File: src/rtl/lap_memory_reader_pkg.sv
// Shared stopwatch definitions: lap memory geometry defaults and the
// readback FSM state encoding, common to writer, reader and memory.
package lap_memory_reader_pkg;

  localparam int DATA_W_DEF = 8;
  localparam int ADDR_W_DEF = 8;

  localparam logic [1:0] S_IDLE = 2'd0;
  localparam logic [1:0] S_REQ  = 2'd1;
  localparam logic [1:0] S_CAPT = 2'd2;
  localparam logic [1:0] S_HOLD = 2'd3;

  typedef enum logic [1:0] {
    IDLE = S_IDLE,
    REQ  = S_REQ,
    CAPT = S_CAPT,
    HOLD = S_HOLD
  } state_e;

  // Number of entries to read: the stored count, limited to the memory depth
  // so the read pointer can never wrap.
  function automatic int unsigned clamp_len(input int unsigned count,
                                            input int unsigned depth);
    return (count > depth) ? depth : count;
  endfunction

endpackage

File: src/rtl/lap_memory_reader_if.sv
// Bus bundle of the lap readback engine: memory read port plus the
// valid/ready output stream towards display / serial logic.
interface lap_memory_reader_if #(
  parameter int DATA_W = 8,
  parameter int ADDR_W = 8
);

  logic [ADDR_W-1:0] mem_addr;
  logic              mem_read;
  logic [DATA_W-1:0] mem_data_read;
  logic [DATA_W-1:0] out_data;
  logic              out_valid;
  logic              out_ready;

  // Reader side: drives the memory read port and the output stream.
  modport master (
    output mem_addr,
    output mem_read,
    input  mem_data_read,
    output out_data,
    output out_valid,
    input  out_ready
  );

  // Memory / downstream side.
  modport slave (
    input  mem_addr,
    input  mem_read,
    output mem_data_read,
    input  out_data,
    input  out_valid,
    output out_ready
  );

endinterface

File: src/rtl/lap_memory_reader.sv
// Lap memory readback engine: walks the lap memory from address 0 and
// presents each stored snapshot on a valid/ready stream. Read-only access.
module lap_memory_reader
  import lap_memory_reader_pkg::*;
#(
  parameter int DATA_W = DATA_W_DEF,
  parameter int ADDR_W = ADDR_W_DEF
) (
  input  logic                clk,
  input  logic                rst,
  input  logic                start_i,
  input  logic                stop_i,
  input  logic [ADDR_W:0]     entry_count_i,
  output logic                busy_o,
  output logic                done_o,
  output logic [ADDR_W:0]     read_count_o,
  lap_memory_reader_if.master bus
);

  localparam int          LEN_W = ADDR_W + 1;
  localparam int unsigned DEPTH = 1 << ADDR_W;

  state_e              state_q;
  logic [ADDR_W-1:0]   ptr_q;
  logic [LEN_W-1:0]    len_q;
  logic [LEN_W-1:0]    read_count_q;
  logic [ADDR_W-1:0]   mem_addr_q;
  logic                mem_read_q;
  logic [DATA_W-1:0]   out_data_q;
  logic                out_valid_q;
  logic                done_q;

  logic [LEN_W-1:0]    len_d;
  logic [LEN_W-1:0]    read_count_d;
  logic [ADDR_W-1:0]   ptr_d;

  // Candidate values used by the FSM: clamped length, next count, next address.
  always_comb begin
    len_d        = LEN_W'(clamp_len(32'(entry_count_i), DEPTH));
    read_count_d = read_count_q + 1'b1;
    ptr_d        = ptr_q + 1'b1;
  end

  // Readback FSM with registered outputs; stop overrides everything but reset.
  always_ff @(posedge clk or posedge rst) begin
    if (rst) begin
      state_q      <= IDLE;
      ptr_q        <= '0;
      len_q        <= '0;
      read_count_q <= '0;
      mem_addr_q   <= '0;
      mem_read_q   <= 1'b0;
      out_data_q   <= '0;
      out_valid_q  <= 1'b0;
      done_q       <= 1'b0;
    end else begin
      done_q <= 1'b0;
      if (stop_i) begin
        state_q     <= IDLE;
        mem_read_q  <= 1'b0;
        out_valid_q <= 1'b0;
      end else begin
        case (state_q)
          IDLE: begin
            if (start_i) begin
              len_q        <= len_d;
              ptr_q        <= '0;
              read_count_q <= '0;
              if (len_d == '0) begin
                // Empty memory: report completion without touching it.
                done_q <= 1'b1;
              end else begin
                state_q    <= REQ;
                mem_addr_q <= '0;
                mem_read_q <= 1'b1;
              end
            end
          end
          REQ: begin
            mem_read_q <= 1'b0;
            state_q    <= CAPT;
          end
          CAPT: begin
            out_data_q  <= bus.mem_data_read;
            out_valid_q <= 1'b1;
            state_q     <= HOLD;
          end
          HOLD: begin
            if (bus.out_ready) begin
              out_valid_q  <= 1'b0;
              read_count_q <= read_count_d;
              if (read_count_d == len_q) begin
                state_q <= IDLE;
                done_q  <= 1'b1;
              end else begin
                ptr_q      <= ptr_d;
                mem_addr_q <= ptr_d;
                mem_read_q <= 1'b1;
                state_q    <= REQ;
              end
            end
          end
          default: state_q <= IDLE;
        endcase
      end
    end
  end

  assign bus.mem_addr  = mem_addr_q;
  assign bus.mem_read  = mem_read_q;
  assign bus.out_data  = out_data_q;
  assign bus.out_valid = out_valid_q;
  assign busy_o        = (state_q != IDLE);
  assign done_o        = done_q;
  assign read_count_o  = read_count_q;

endmodule

File: src/flat_wrapper.sv
// flat-port wrapper written by rule: the top's interface ports become plain ports
module lap_memory_reader_flat import lap_memory_reader_pkg::*;
#(
  parameter int DATA_W = DATA_W_DEF,
  parameter int ADDR_W = ADDR_W_DEF
)
  (clk, rst, start_i, stop_i, entry_count_i, busy_o, done_o, read_count_o, bus_mem_addr, bus_mem_read, bus_mem_data_read, bus_out_data, bus_out_valid, bus_out_ready);
  lap_memory_reader_if #(.DATA_W(DATA_W), .ADDR_W(ADDR_W)) bus_i ();
  input  logic clk;
  input  logic rst;
  input  logic start_i;
  input  logic stop_i;
  input  logic [ADDR_W:0] entry_count_i;
  output logic busy_o;
  output logic done_o;
  output logic [ADDR_W:0] read_count_o;
  output wire logic [$bits(bus_i.mem_addr)-1:0] bus_mem_addr;
  output wire logic [$bits(bus_i.mem_read)-1:0] bus_mem_read;
  input wire logic [$bits(bus_i.mem_data_read)-1:0] bus_mem_data_read;
  output wire logic [$bits(bus_i.out_data)-1:0] bus_out_data;
  output wire logic [$bits(bus_i.out_valid)-1:0] bus_out_valid;
  input wire logic [$bits(bus_i.out_ready)-1:0] bus_out_ready;
  assign bus_mem_addr = bus_i.mem_addr;
  assign bus_mem_read = bus_i.mem_read;
  assign bus_i.mem_data_read = bus_mem_data_read;
  assign bus_out_data = bus_i.out_data;
  assign bus_out_valid = bus_i.out_valid;
  assign bus_i.out_ready = bus_out_ready;
  lap_memory_reader #(.DATA_W(DATA_W), .ADDR_W(ADDR_W)) u_core (.clk(clk), .rst(rst), .start_i(start_i), .stop_i(stop_i), .entry_count_i(entry_count_i), .busy_o(busy_o), .done_o(done_o), .read_count_o(read_count_o), .bus(bus_i));
endmodule
File: config.mk
export PLATFORM = asap7
export DESIGN_NAME = lap_memory_reader_flat
export DESIGN_NICKNAME = d
export VERILOG_FILES = /design/src/rtl/lap_memory_reader_pkg.sv /design/src/rtl/lap_memory_reader_if.sv /design/src/rtl/lap_memory_reader.sv /design/src/flat_wrapper.sv
export SDC_FILE = /design/constraint.sdc
export NUM_CORES = 1
export LEC_CHECK = 0
export BUFFER_PORTS_ARGS = -buffer_cell BUFx2_ASAP7_75t_R
export CAP_MARGIN = 5
export CORE_MARGIN = 0.5
export CORE_UTILIZATION = 48
export CORNER = TC
export DETAILED_ROUTE_END_ITERATION = 12
export PLACE_DENSITY = 0.71
export SKIP_LAST_GASP = 1
export SYNTH_ARGS = -nofsm -noshare
export SYNTH_HDL_FRONTEND = slang
export SYNTH_SLANG_ARGS = --single-unit
File: constraint.sdc
# times in ps, capacitances in fF
create_clock -name clk -period 390 [get_ports clk]
set_input_delay 19.5 -clock clk [delete_from_list [all_inputs] [get_ports clk]]
set_output_delay 19.5 -clock clk [all_outputs]
set_load 0.5 [all_outputs]
==> results of run 1 <==
-- worst min-delay path: cells and delay by family --
kind | cells | cell delay (ps)
AO/OA/AOI/OAI | 2 | 28
buffers and inverters | 2 | 34
-- path summary, 6_finish.rpt --
path	to	slack (ps)	startpoint	cells past startpoint
worst max-delay path	u_core.ptr_q[2]	19	u_core.read_count_o[0]	7
worst min-delay path	u_core.state_q[0]	2	stop_i	4
worst max register to register	u_core.ptr_q[2]	19	u_core.read_count_o[0]	7
worst min register to register	u_core.read_count_o[8]	61	u_core.read_count_o[8]	1
max in group asynchronous	u_core.bus.out_data[7]	342	rst	2
min in group asynchronous	u_core.read_count_o[1]	3	rst	2
-- cell type report --
cell class | count | area (um2)
Fill cell | 423 | 28.3
Sequential cell | 47 | 17.8
Multi-Input combinational cell | 157 | 17.1
Timing Repair Buffer | 87 | 6.46
Inverter | 52 | 2.29
Tie cell | 47 | 2.06
Tap cell | 64 | 1.87
Clock buffer | 5 | 0.365
Clock inverter | 3 | 0.233
-- power by group --
group          internal, mW  switching, mW  leakage (nW)  total, mW
registers             0.137         0.0217          7.29      0.158
clock network        0.0166         0.0481         0.597     0.0648
logic                0.0795         0.0634          26.9      0.143
-- cell usage after synthesis (3+ instances only) --
cell                     instances
XNOR2x2_ASAP7_75t_R              7
OR3x1_ASAP7_75t_R                7
INVx1_ASAP7_75t_R               52
XOR2x2_ASAP7_75t_R               9
OR4x1_ASAP7_75t_R                9
BUFx2_ASAP7_75t_R                9
AO21x1_ASAP7_75t_R              22
AND3x1_ASAP7_75t_R              18
AO32x1_ASAP7_75t_R               9
AND2x2_ASAP7_75t_R               4
DFFASRHQNx1_ASAP7_75t_R         47
AO21x2_ASAP7_75t_R               6
NAND2x1_ASAP7_75t_R             10
OR2x2_ASAP7_75t_R                5
BUFx6f_ASAP7_75t_R               3
NOR3x1_ASAP7_75t_R               3
NOR2x1_ASAP7_75t_R               7
OA21x2_ASAP7_75t_R              14
OAI21x1_ASAP7_75t_R              4
OR5x1_ASAP7_75t_R                4
-- logic make-up (layout without fill, tap and decap cells) --
kind of cell	count (synthesis)	after routing	synth area share
AOI/OAI and AO/OA	66	66	0.184
other	1	47	0.00114
and+or+nand+nor	73	73	0.185
DFF	47	47	0.464
buffers and inverters	65	147	0.0900
xor gates and xnor gates	18	18	0.0759
-- per-stage QoR --
stage	cells	area, um2	utilization	worst slack (ps)
after floorplan	316	40.4	-	43.0
after detailed placement	425	45.5	0.594	24.8
after global placement	425	45.5	0.594	29.9
after CTS	462	48.2	0.630	21.5
final	462	48.2	0.630	18.8
after global routing	462	48.2	0.630	13.9
-- state kept, by name (all words and copies together), names as in the netlist --
signal	flops
u_core.read_count_o	9
u_core.bus.mem_read	1
u_core.bus.out_valid	1
u_core.ptr_q	8
u_core.bus.mem_addr	8
u_core.bus.out_data	8
u_core.state_q	2
u_core.len_q	9
u_core.done_o	1
-- cells in the final DEF (no fill, tap or decap), drive strengths merged, types with 9 or more instances in the layout --
| cell | count |
|---|---|
| BUF | 92 |
| INV | 55 |
| DFFASRHQN | 47 |
| TIEHI | 47 |
| AO21 | 28 |
| AND3 | 19 |
| OA21 | 14 |
| NAND2 | 11 |
| AO32 | 11 |
| OR4 | 10 |
| XOR2 | 9 |
| XNOR2 | 9 |
-- routing by layer --
layer  vias up  part of all wire
M2        1595              0.41
M1        1107                 -
M6           0                 0
M5           0             0.031
M7           -                 0
M3         157              0.49
M4          31             0.075
==> impl_metrics.prom, run 1 <==
# TYPE chip_impl_metric gauge
chip_impl_metric{name="critPathMaxFanout",unit=""} 12
chip_impl_metric{name="grt_start_max_net_pins",unit=""} 48
chip_impl_metric{name="grt_remaining_overflow",unit=""} 0
chip_impl_metric{name="worstPathArrival",unit="ps"} 428
chip_impl_info{name="critPathCaptureType",value="flip-flop"} 1
chip_impl_metric{name="clock_net_sink_count",unit=""} 47
chip_impl_metric{name="gr-usage-m3",unit=""} 0.180
chip_impl_info{name="path_common_cell",value="OR4x1_ASAP7_75t_R"} 1
chip_impl_metric{name="antennaDiodeCount",unit=""} 0
chip_impl_info{name="holdCritPathClass",value="in -> reg"} 1
chip_impl_metric{name="clock-skew-final",unit="ps"} 6.56
chip_impl_metric{name="period_minus_slack",unit="ps"} 371
chip_impl_metric{name="global_route.usage.m4",unit=""} 0.0215
chip_impl_metric{name="finalCritPeriodShare",unit=""} 0.952
chip_impl_metric{name="number_of_distinct_standard_cells_referenced_by_the_synthesized_netlist",unit=""} 37
chip_impl_info{name="gr-max-usage-layer",value="M2"} 1
chip_impl_metric{name="drtPass1Iterations",unit=""} 4
chip_impl_info{name="crit_family",value="simple AND/OR/NAND/NOR gates"} 1
chip_impl_metric{name="cap_viol_max_count",unit=""} 0
chip_impl_metric{name="floorplan.core_area",unit="um2"} 76.5
chip_impl_metric{name="max-clock-path-buffers",unit=""} 2
chip_impl_metric{name="m3WireLength",unit="um"} 344
chip_impl_info{name="synth_top_cells_by_area",value="DFFASRHQNx1_ASAP7_75t_R 46%, INVx1_ASAP7_75t_R 5.9%, AO21x1_ASAP7_75t_R 5.0%"} 1
chip_impl_metric{name="vdd_drop_max",unit="uV"} 1930
chip_impl_metric{name="wire_per_inst",unit="um"} 1.53
chip_impl_metric{name="timing.max_slew.rel_slack",unit=""} 0.360
chip_impl_metric{name="grtUsagem2",unit=""} 0.228
chip_impl_metric{name="hold_buffers",unit=""} 29
chip_impl_metric{name="dr_total_vias",unit=""} 2890
chip_impl_metric{name="synth_area_per_cell",unit="um2"} 0.142
chip_impl_info{name="synth-main-ff-cell",value="DFFASRHQNx1_ASAP7_75t_R"} 1
chip_impl_metric{name="die_x",unit="um"} 9.94
chip_impl_info{name="critical_path.cell_chain",value="OR4x1 -> XNOR2x1 -> OR4x1 -> OR4x2 -> BUFx3 -> AND2x2 -> AO32x2"} 1
chip_impl_metric{name="first_pass_grt_wire_length",unit="um"} 1190
chip_impl_metric{name="number_of_input_and_output_port_buffers_inserted",unit=""} 50
chip_impl_metric{name="final_report_hold_violation_count",unit=""} 0
chip_impl_metric{name="clk_latency",unit="ps"} 57
chip_impl_metric{name="postSynthRegisterBits",unit=""} 47
chip_impl_info{name="grt_setup_unrepaired",value="false"} 1
chip_impl_metric{name="avgViaCountPerCell",unit=""} 6.26
chip_impl_metric{name="io-pin-count",unit=""} 51
chip_impl_metric{name="starting_utilization_of_the_core_area",unit=""} 0.502
chip_impl_info{name="critical_path.startpoint_type",value="flip-flop"} 1
chip_impl_metric{name="wl_m4",unit="um"} 53
chip_impl_metric{name="cts_resized",unit=""} 0
chip_impl_metric{name="die_height",unit="um"} 9.94
chip_impl_metric{name="whs",unit="ps"} 2.19
chip_impl_metric{name="asyncSetResetFlopFracSynth",unit=""} 1.00
chip_impl_metric{name="fmax",unit="GHz"} 2.69
chip_impl_metric{name="total_neg_setup_slack",unit="ps"} 0
chip_impl_metric{name="area_of_the_die",unit="um2"} 98.9
chip_impl_metric{name="routed_wl",unit="um"} 707
chip_impl_metric{name="grt_pass1_vias",unit=""} 2614
chip_impl_metric{name="cts_inserted_buffers",unit=""} 5
chip_impl_metric{name="ys_warn_count",unit=""} 1
chip_impl_metric{name="routabilityCongestion",unit=""} 0.533
chip_impl_metric{name="worst_ep_required_time",unit="ps"} 447
chip_impl_metric{name="areaGrowthSynthToFinish",unit="%"} 25.4
chip_impl_metric{name="post_cts.repair.setup_buffers",unit=""} 0
chip_impl_metric{name="setup_violations",unit=""} 0
chip_impl_metric{name="post-route-drc-count",unit=""} 0
chip_impl_metric{name="route.layer.m2.wl",unit="um"} 287
chip_impl_info{name="synth_area_leader_cell",value="DFFASRHQNx1_ASAP7_75t_R"} 1
chip_impl_metric{name="worst_pin_slew",unit="ps"} 205
chip_impl_metric{name="synth_top_area_frac",unit=""} 0.464
chip_impl_metric{name="core.rowCount",unit=""} 32
chip_impl_metric{name="biggest_cell_delay_along_the_critical_path",unit="ps"} 89
chip_impl_metric{name="final_antenna_net_count",unit=""} 0
chip_impl_metric{name="cp.buffers_inverters",unit=""} 1
chip_impl_info{name="timing.setup.critical_path_class",value="reg -> reg"} 1
chip_impl_metric{name="syn-cell-area",unit="um2"} 38.4
chip_impl_metric{name="syn_inst",unit=""} 270
chip_impl_metric{name="dpl_hpwl",unit="um"} 508
chip_impl_metric{name="total_leakage_power",unit="nW"} 34.8
chip_impl_info{name="status",value="completed"} 1
chip_impl_info{name="tritoncts",value="built"} 1
chip_impl_metric{name="post_route_cells_drive_above_1_share",unit=""} 0.382
chip_impl_info{name="timing.critical_path.slowest_stage_cell",value="DFFASRHQNx1_ASAP7_75t_R"} 1
chip_impl_metric{name="dr.first_iter.drc_count",unit=""} 67
chip_impl_metric{name="power_per_cell_area",unit="nW/um2"} 7600
chip_impl_metric{name="final_max_slew_viol_count",unit=""} 0
chip_impl_info{name="clock_root_buffer_master",value="BUFx2_ASAP7_75t_R"} 1
chip_impl_metric{name="htreeDepth",unit=""} 2
chip_impl_metric{name="num-nets-final",unit=""} 419
chip_impl_metric{name="cts.clk_slew.worst_paths",unit="ps"} 47
chip_impl_metric{name="globalRouteTotalUtil",unit=""} 0.0927
chip_impl_metric{name="synth_seq_area_share",unit=""} 0.464
chip_impl_metric{name="power.total",unit="mW"} 0.366
Power figures use the tool's default switching activity.
==> run 2, diff against run 1 <==
--- a/config.mk
+++ b/config.mk
@@ -7,10 +7,11 @@
 export LEC_CHECK = 0
 export BUFFER_PORTS_ARGS = -buffer_cell BUFx2_ASAP7_75t_R
 export CAP_MARGIN = 5
-export CORE_MARGIN = 0.5
+export CORE_MARGIN = 1.2
 export CORE_UTILIZATION = 48
 export CORNER = TC
 export DETAILED_ROUTE_END_ITERATION = 12
+export MAX_ROUTING_LAYER = M5
 export PLACE_DENSITY = 0.71
 export SKIP_LAST_GASP = 1
 export SYNTH_ARGS = -nofsm -noshare
==> constraint.sdc (replaced) <==
# times in ps, capacitances in fF
create_clock -name clk -period 390 [get_ports clk]
set_input_delay 78 -clock clk [delete_from_list [all_inputs] [get_ports clk]]
set_output_delay 78 -clock clk [all_outputs]
set_load 0.5 [all_outputs]
==> run 2 against run 1 <==
  * Clock power is 15% higher
  * Combinational power is 3% lower
  * Sequential power hardly changed
  * Global-route usage is 0.18 points lower
  * Final cell count is 6.5% lower
  * Critical path depth stayed put
  * Non-clock buffer count is 30 lower
  * Fmax is 0.49% lower
  * First-iteration DRC count is 4.5% higher
  * Design area is 4.3% lower
==> impl_metrics.prom, run 2 (synthesis gave the netlist of run 1 again) <==
# TYPE chip_impl_metric gauge
chip_impl_info{name="status",value="completed"} 1
chip_impl_metric{name="area_post_placement",unit="um2"} 45.4
chip_impl_metric{name="final_critical_path_setup_slack",unit="ps"} 17.0
chip_impl_info{name="critical_path.startpoint_type",value="flip-flop"} 1
chip_impl_metric{name="fin_util",unit=""} 0.603
chip_impl_info{name="timing.critical_path.slowest_stage_cell",value="DFFASRHQNx1_ASAP7_75t_R"} 1
chip_impl_metric{name="cap_viol_max_count",unit=""} 0
chip_impl_info{name="holdCritPathClass",value="in -> reg"} 1
chip_impl_metric{name="globalRouteTotalUtil",unit=""} 0.0909
chip_impl_metric{name="antennaDiodeCount",unit=""} 0
chip_impl_metric{name="first_pass_grt_wire_length",unit="um"} 1150
chip_impl_metric{name="grt_remaining_overflow",unit=""} 0
chip_impl_metric{name="worst_ep_required_time",unit="ps"} 446
chip_impl_metric{name="grt_pass1_vias",unit=""} 2608
chip_impl_metric{name="wl_m4",unit="um"} 69
chip_impl_metric{name="dr_total_vias",unit=""} 2746
chip_impl_metric{name="num-nets-final",unit=""} 389
chip_impl_metric{name="hold_buffers",unit=""} 0
chip_impl_metric{name="starting_utilization_of_the_core_area",unit=""} 0.502
chip_impl_info{name="path_common_cell",value="OR4x1_ASAP7_75t_R"} 1
chip_impl_info{name="grt_setup_unrepaired",value="false"} 1
chip_impl_metric{name="power.total",unit="mW"} 0.372
chip_impl_metric{name="m3WireLength",unit="um"} 330
chip_impl_metric{name="total_leakage_power",unit="nW"} 32.8
chip_impl_metric{name="routed_wl",unit="um"} 715
chip_impl_metric{name="clock_net_sink_count",unit=""} 47
chip_impl_metric{name="clock_power_share",unit=""} 0.200
chip_impl_metric{name="route.layer.m2.wl",unit="um"} 289
chip_impl_metric{name="finalCritPeriodShare",unit=""} 0.956
chip_impl_metric{name="setup_violations",unit=""} 0
chip_impl_info{name="tritoncts",value="built"} 1
chip_impl_metric{name="total_neg_setup_slack",unit="ps"} 0
chip_impl_metric{name="cts.clk_slew.worst_paths",unit="ps"} 44
chip_impl_metric{name="clock-skew-final",unit="ps"} 6.35
chip_impl_info{name="critical_path.cell_chain",value="OR4x1 -> XNOR2x1 -> OR4x1 -> OR4x2 -> BUFx3 -> AND2x2 -> AO32x2"} 1
chip_impl_metric{name="max-clock-path-buffers",unit=""} 2
chip_impl_metric{name="power_switching_share",unit=""} 0.357
chip_impl_info{name="layout.cells.most_common",value="BUFx2_ASAP7_75t_R"} 1
chip_impl_metric{name="io-pin-count",unit=""} 51
chip_impl_metric{name="post-route-drc-count",unit=""} 0
chip_impl_metric{name="post-route-cell-area",unit="um2"} 46.1
chip_impl_info{name="critPathCaptureType",value="flip-flop"} 1
chip_impl_metric{name="final_antenna_net_count",unit=""} 0
chip_impl_metric{name="cp.buffers_inverters",unit=""} 1
chip_impl_metric{name="final_report_hold_violation_count",unit=""} 0
chip_impl_metric{name="clk_latency",unit="ps"} 58
chip_impl_metric{name="wire_per_inst",unit="um"} 1.66
chip_impl_metric{name="cts_inserted_buffers",unit=""} 5
chip_impl_metric{name="grt_start_max_net_pins",unit=""} 48
chip_impl_metric{name="critPathMaxFanout",unit=""} 13
chip_impl_metric{name="biggest_cell_delay_along_the_critical_path",unit="ps"} 90
chip_impl_metric{name="power_per_cell_area",unit="nW/um2"} 8070
chip_impl_metric{name="seq_power_share",unit=""} 0.427
chip_impl_metric{name="die_height",unit="um"} 11.3
chip_impl_info{name="timing.setup.critical_path_class",value="reg -> reg"} 1
chip_impl_metric{name="post_route_cells_drive_above_1_share",unit=""} 0.332
chip_impl_metric{name="number_of_input_and_output_port_buffers_inserted",unit=""} 50
chip_impl_metric{name="worst_pin_slew",unit="ps"} 206
chip_impl_metric{name="cts_resized",unit=""} 0
chip_impl_metric{name="area_of_the_die",unit="um2"} 129
chip_impl_metric{name="switching_power",unit="mW"} 0.133
chip_impl_metric{name="final_max_slew_viol_count",unit=""} 0
chip_impl_info{name="top_library_cells_by_usage_in_the_layout_fill_and_taps_aside",value="55 x BUFx2_ASAP7_75t_R, 51 x INVx1_ASAP7_75t_R, 47 x DFFASRHQNx1_ASAP7_75t_R, 47 x TIEHIx1_ASAP7_75t_R, 22 x AO21x1_ASAP7_75t_R"} 1
chip_impl_metric{name="pre_cts_slack",unit="ps"} 25.4
chip_impl_info{name="crit_family",value="simple AND/OR/NAND/NOR gates"} 1
chip_impl_metric{name="period_minus_slack",unit="ps"} 373
chip_impl_metric{name="drtPass1Iterations",unit=""} 3
chip_impl_metric{name="timing.max_slew.rel_slack",unit=""} 0.357
chip_impl_metric{name="post_cts.repair.setup_buffers",unit=""} 0
chip_impl_metric{name="core.rowCount",unit=""} 32
chip_impl_metric{name="dpl_hpwl",unit="um"} 538
chip_impl_metric{name="routabilityCongestion",unit=""} 0.605
chip_impl_metric{name="worstPathArrival",unit="ps"} 429
chip_impl_metric{name="dr.first_iter.drc_count",unit=""} 70
chip_impl_metric{name="avgViaCountPerCell",unit=""} 6.36
chip_impl_metric{name="int_power",unit="mW"} 0.239
chip_impl_metric{name="die_x",unit="um"} 11.3
chip_impl_metric{name="htreeDepth",unit=""} 2
chip_impl_metric{name="fmax",unit="GHz"} 2.68
chip_impl_metric{name="comb_power_share",unit=""} 0.374
chip_impl_info{name="clock_root_buffer_master",value="BUFx2_ASAP7_75t_R"} 1
chip_impl_metric{name="vdd_drop_max",unit="uV"} 2030
chip_impl_metric{name="floorplan.core_area",unit="um2"} 76.5
chip_impl_metric{name="areaGrowthSynthToFinish",unit="%"} 20.1
run 2: cell count changes in the layout (fill, tap and decap cells not counted):
cell / before / now
INVx4_ASAP7_75t_R: 1 / 2
BUFx10_ASAP7_75t_R: 0 / 1
BUFx2_ASAP7_75t_R: 84 / 55
INVx3_ASAP7_75t_R: 2 / 0
BUFx3_ASAP7_75t_R: 8 / 7
run 2: final cells by class:
| class | instances | area, um2 |
|---|---|---|
| Timing Repair Buffer | 57 | 4.26 |
| Tie cell | 47 | 2.06 |
| Sequential cell | 47 | 17.8 |
| Inverter | 52 | 2.29 |
| Clock inverter | 2 | 0.175 |
| Multi-Input combinational cell | 157 | 17.1 |
| Fill cell | 451 | 30.4 |
| Clock buffer | 6 | 0.569 |
| Tap cell | 64 | 1.87 |
run 2: final timing paths:
kind | startpoint | to | slack, ps | depth (start not counted)
hold / removal | bus_mem_data_read[5] | u_core.bus.out_data[5] | 35 | 2
setup reg to reg | u_core.read_count_o[0] | u_core.ptr_q[2] | 17 | 7
setup / recovery | u_core.read_count_o[0] | u_core.ptr_q[2] | 17 | 7
min in group asynchronous | rst | u_core.bus.mem_addr[7] | 63 | 2
max in group asynchronous | rst | u_core.bus.mem_read | 283 | 2
hold reg to reg | u_core.read_count_o[8] | u_core.read_count_o[8] | 61 | 1
run 2: power by group through the flow:
stage | registers, mW | logic [mW] | clock network (mW)
floorplan | 0.158 | 0.111 | 0
global placement | 0.162 | 0.138 | 0
detailed placement | 0.163 | 0.139 | 0
CTS | 0.159 | 0.140 | 0.0761
global route | 0.161 | 0.147 | 0.0802
finish | 0.159 | 0.139 | 0.0743
run 2: layer usage:
metal,part of all wire,track usage,vias up
M1,-,-,1046
M2,0.40,0.169,1510
M3,0.46,0.131,159
M4,0.097,0.0230,31
M5,0.035,0.0202,0
M6,0,-,0
M7,0,-,-
run 2: per-stage QoR:
step           hold WS (ps)  cells
2_1_floorplan          61.1    316
3_3_place_gp           63.1    424
3_5_place_dp           64.2    424
4_1_cts                32.3    432
5_1_grt                29.0    432
6_report               34.7    432
run 2: worst register-to-register path: stages (launching register included):
cell	delay, ps
DFFASRHQNx1_ASAP7_75t_R	90
OR4x1_ASAP7_75t_R	64
XNOR2x1_ASAP7_75t_R	29
OR4x1_ASAP7_75t_R	41
OR4x2_ASAP7_75t_R	49
BUFx3_ASAP7_75t_R	32
AND2x2_ASAP7_75t_R	33
AO32x2_ASAP7_75t_R	34
==> run 3, diff against run 2 <==
--- a/config.mk
+++ b/config.mk
@@ -7,6 +7,7 @@
 export LEC_CHECK = 0
 export BUFFER_PORTS_ARGS = -buffer_cell BUFx2_ASAP7_75t_R
 export CAP_MARGIN = 5
+export CORE_ASPECT_RATIO = 0.75
 export CORE_MARGIN = 1.2
 export CORE_UTILIZATION = 48
 export CORNER = TC
==> run 3 against run 2 <==
  * Global-route usage up 0.45 points
  * Critical endpoint is now u_core.ptr_q[5]
  * Routed wire length up 4.3%
  * Utilization down 0.78 points
  * Combinational power about the same
  * Largest cell class unchanged
  * Via count up 2.3%
  * Worst hold slack worse by 0.98 ps
  * Fmax down 1.3%
  * Largest power group unchanged
  * Clock power up 7.7%
  * Highest routed layer unchanged
  * Design area about the same
  * Count of clock-buffer cells in the layout up 1
==> impl_metrics.prom, run 3 (synthesis gave the netlist of run 1 again) <==
# TYPE chip_impl_metric gauge
chip_impl_info{name="status",value="completed"} 1
chip_impl_metric{name="grt_remaining_overflow",unit=""} 0
chip_impl_info{name="timing.setup.critical_path_class",value="reg -> reg"} 1
chip_impl_metric{name="post-route-drc-count",unit=""} 0
chip_impl_info{name="layout.cells.most_common",value="BUFx2_ASAP7_75t_R"} 1
chip_impl_metric{name="max-clock-path-buffers",unit=""} 2
chip_impl_metric{name="wire_per_inst",unit="um"} 1.75
chip_impl_metric{name="io-pin-count",unit=""} 51
chip_impl_metric{name="htreeDepth",unit=""} 2
chip_impl_metric{name="int_power",unit="mW"} 0.247
chip_impl_metric{name="timing.max_slew.rel_slack",unit=""} 0.337
chip_impl_metric{name="period_minus_slack",unit="ps"} 378
chip_impl_info{name="gr-max-usage-layer",value="M2"} 1
chip_impl_metric{name="dr.first_iter.drc_count",unit=""} 55
chip_impl_metric{name="worst_pin_slew",unit="ps"} 212
chip_impl_info{name="grt_setup_unrepaired",value="false"} 1
chip_impl_metric{name="avgViaCountPerCell",unit=""} 6.60
chip_impl_metric{name="power_per_cell_area",unit="nW/um2"} 8190
chip_impl_metric{name="finalCritPeriodShare",unit=""} 0.969
chip_impl_metric{name="clock_power_share",unit=""} 0.212
chip_impl_info{name="tritoncts",value="built"} 1
chip_impl_metric{name="die_height",unit="um"} 10.1
chip_impl_metric{name="total_leakage_power",unit="nW"} 33.4
chip_impl_metric{name="final_max_slew_viol_count",unit=""} 0
chip_impl_metric{name="power_switching_share",unit=""} 0.347
chip_impl_metric{name="vdd_drop_max",unit="uV"} 1970
chip_impl_metric{name="hold_buffers",unit=""} 0
chip_impl_metric{name="cts.clk_slew.worst_paths",unit="ps"} 45
chip_impl_metric{name="gr-usage-m3",unit=""} 0.138
chip_impl_metric{name="area_of_the_die",unit="um2"} 129
chip_impl_metric{name="post_cts.repair.setup_buffers",unit=""} 0
chip_impl_metric{name="switching_power",unit="mW"} 0.131
chip_impl_metric{name="total_neg_setup_slack",unit="ps"} 0
chip_impl_metric{name="antennaDiodeCount",unit=""} 0
chip_impl_metric{name="grt_pass1_vias",unit=""} 2605
chip_impl_metric{name="routed_wl",unit="um"} 746
chip_impl_metric{name="drtPass1Iterations",unit=""} 2
chip_impl_metric{name="worstPathArrival",unit="ps"} 419
chip_impl_metric{name="number_of_input_and_output_port_buffers_inserted",unit=""} 50
chip_impl_metric{name="dpl_hpwl",unit="um"} 561
chip_impl_metric{name="clock_net_sink_count",unit=""} 47
chip_impl_info{name="top_library_cells_by_usage_in_the_layout_fill_and_taps_aside",value="55 x BUFx2_ASAP7_75t_R, 51 x INVx1_ASAP7_75t_R, 47 x DFFASRHQNx1_ASAP7_75t_R, 47 x TIEHIx1_ASAP7_75t_R, 22 x AO21x1_ASAP7_75t_R"} 1
chip_impl_metric{name="clk_latency",unit="ps"} 58
chip_impl_metric{name="first_pass_grt_wire_length",unit="um"} 1220
chip_impl_metric{name="rrSetupSlack",unit="ps"} 12
chip_impl_metric{name="worst_ep_required_time",unit="ps"} 432
chip_impl_metric{name="grt_start_max_net_pins",unit=""} 48
chip_impl_metric{name="fmax",unit="GHz"} 2.65
chip_impl_metric{name="cts_inserted_buffers",unit=""} 5
chip_impl_metric{name="dr_total_vias",unit=""} 2810
chip_impl_metric{name="critPathMaxFanout",unit=""} 7
chip_impl_metric{name="final.fill_count",unit=""} 440
chip_impl_metric{name="areaGrowthSynthToFinish",unit="%"} 20.2
chip_impl_info{name="critPathCaptureType",value="flip-flop"} 1
chip_impl_metric{name="seq_power_share",unit=""} 0.416
chip_impl_metric{name="die_x",unit="um"} 12.7
chip_impl_metric{name="cap_viol_max_count",unit=""} 0
chip_impl_metric{name="floorplan.core_area",unit="um2"} 77.6
chip_impl_metric{name="final_antenna_net_count",unit=""} 0
chip_impl_metric{name="post_route_cells_drive_above_1_share",unit=""} 0.338
chip_impl_metric{name="comb_power_share",unit=""} 0.372
chip_impl_metric{name="core.rowCount",unit=""} 28
chip_impl_metric{name="cts_resized",unit=""} 0
chip_impl_metric{name="fin_util",unit=""} 0.595
chip_impl_info{name="critical_path.startpoint_type",value="flip-flop"} 1
chip_impl_metric{name="global_route.usage.m4",unit=""} 0.0184
chip_impl_metric{name="final_report_hold_violation_count",unit=""} 0
chip_impl_metric{name="num-nets-final",unit=""} 391
chip_impl_metric{name="routabilityCongestion",unit=""} 0.586
chip_impl_info{name="clock_root_buffer_master",value="BUFx2_ASAP7_75t_R"} 1
chip_impl_info{name="holdCritPathClass",value="in -> reg"} 1
chip_impl_metric{name="setup_violations",unit=""} 0
chip_impl_metric{name="globalRouteTotalUtil",unit=""} 0.0955
chip_impl_metric{name="grtUsagem2",unit=""} 0.172
chip_impl_metric{name="starting_utilization_of_the_core_area",unit=""} 0.495
chip_impl_metric{name="clock-skew-final",unit="ps"} 6.69
-- run 3: final cells by class --
type                    instances  area (um2)  area share
repair buffers                 59        4.43      0.0961
clock buffers                   7       0.744      0.0161
multi-input cells             157        17.1       0.371
tie cells                      47        2.06      0.0445
flip-flops and latches         47        17.8       0.386
inverters                      52        2.29      0.0496
well taps                      56        1.63      0.0354
clock inverters                 1      0.0729     0.00158
-- run 3: final timing paths --
path | startpoint | endpoint | cells past startpoint
worst max-delay path | u_core.read_count_o[3] | u_core.ptr_q[5] | 6
worst min-delay path | stop_i | u_core.done_o | 2
worst max register to register | u_core.read_count_o[3] | u_core.ptr_q[5] | 6
worst min register to register | u_core.read_count_o[8] | u_core.read_count_o[8] | 1
max in group asynchronous | rst | u_core.bus.out_valid | 2
min in group asynchronous | rst | u_core.read_count_o[0] | 2
-- run 3: critical path, cell delays in order (launching register included) --
cell                     delay (ps)
DFFASRHQNx1_ASAP7_75t_R          79
OR5x2_ASAP7_75t_R                76
OA21x2_ASAP7_75t_R               32
OR4x1_ASAP7_75t_R                36
OR4x2_ASAP7_75t_R                60
OAI21x1_ASAP7_75t_R              36
AO32x2_ASAP7_75t_R               40
-- run 3: metal layers --
metal / vias to the layer above / share of wire / routed length [um]
M3: 167 / 0.46 / 343
M4: 41 / 0.080 / 60
M1: 1051 / - / -
M2: 1551 / 0.40 / 301
M5: 0 / 0.055 / 41
M7: - / 0 / 0
M6: 0 / 0 / 0
-- run 3: power by group through the flow --
stage,sequential (mW),combinational (mW),clock (mW)
global route,0.159,0.149,0.0854
floorplan,0.158,0.111,0
global placement,0.161,0.139,0
finish,0.157,0.141,0.0800
detailed placement,0.161,0.140,0
CTS,0.157,0.141,0.0818
-- run 3: stage by stage --
stage / cell area, um2 / hold slack [ps] / setup slack (ps) / std cells / total power [mW]
after CTS: 46.1 / 32.9 / 11.1 / 426 / 0.380
after floorplan: 40.4 / 61.1 / 43.0 / 316 / 0.270
final: 46.1 / 33.7 / 12.2 / 426 / 0.378
after detailed placement: 45.3 / 65.1 / 17.0 / 418 / 0.302
after global placement: 45.3 / 64.3 / 22.8 / 418 / 0.300
after global routing: 46.1 / 28.9 / 3.89 / 426 / 0.393
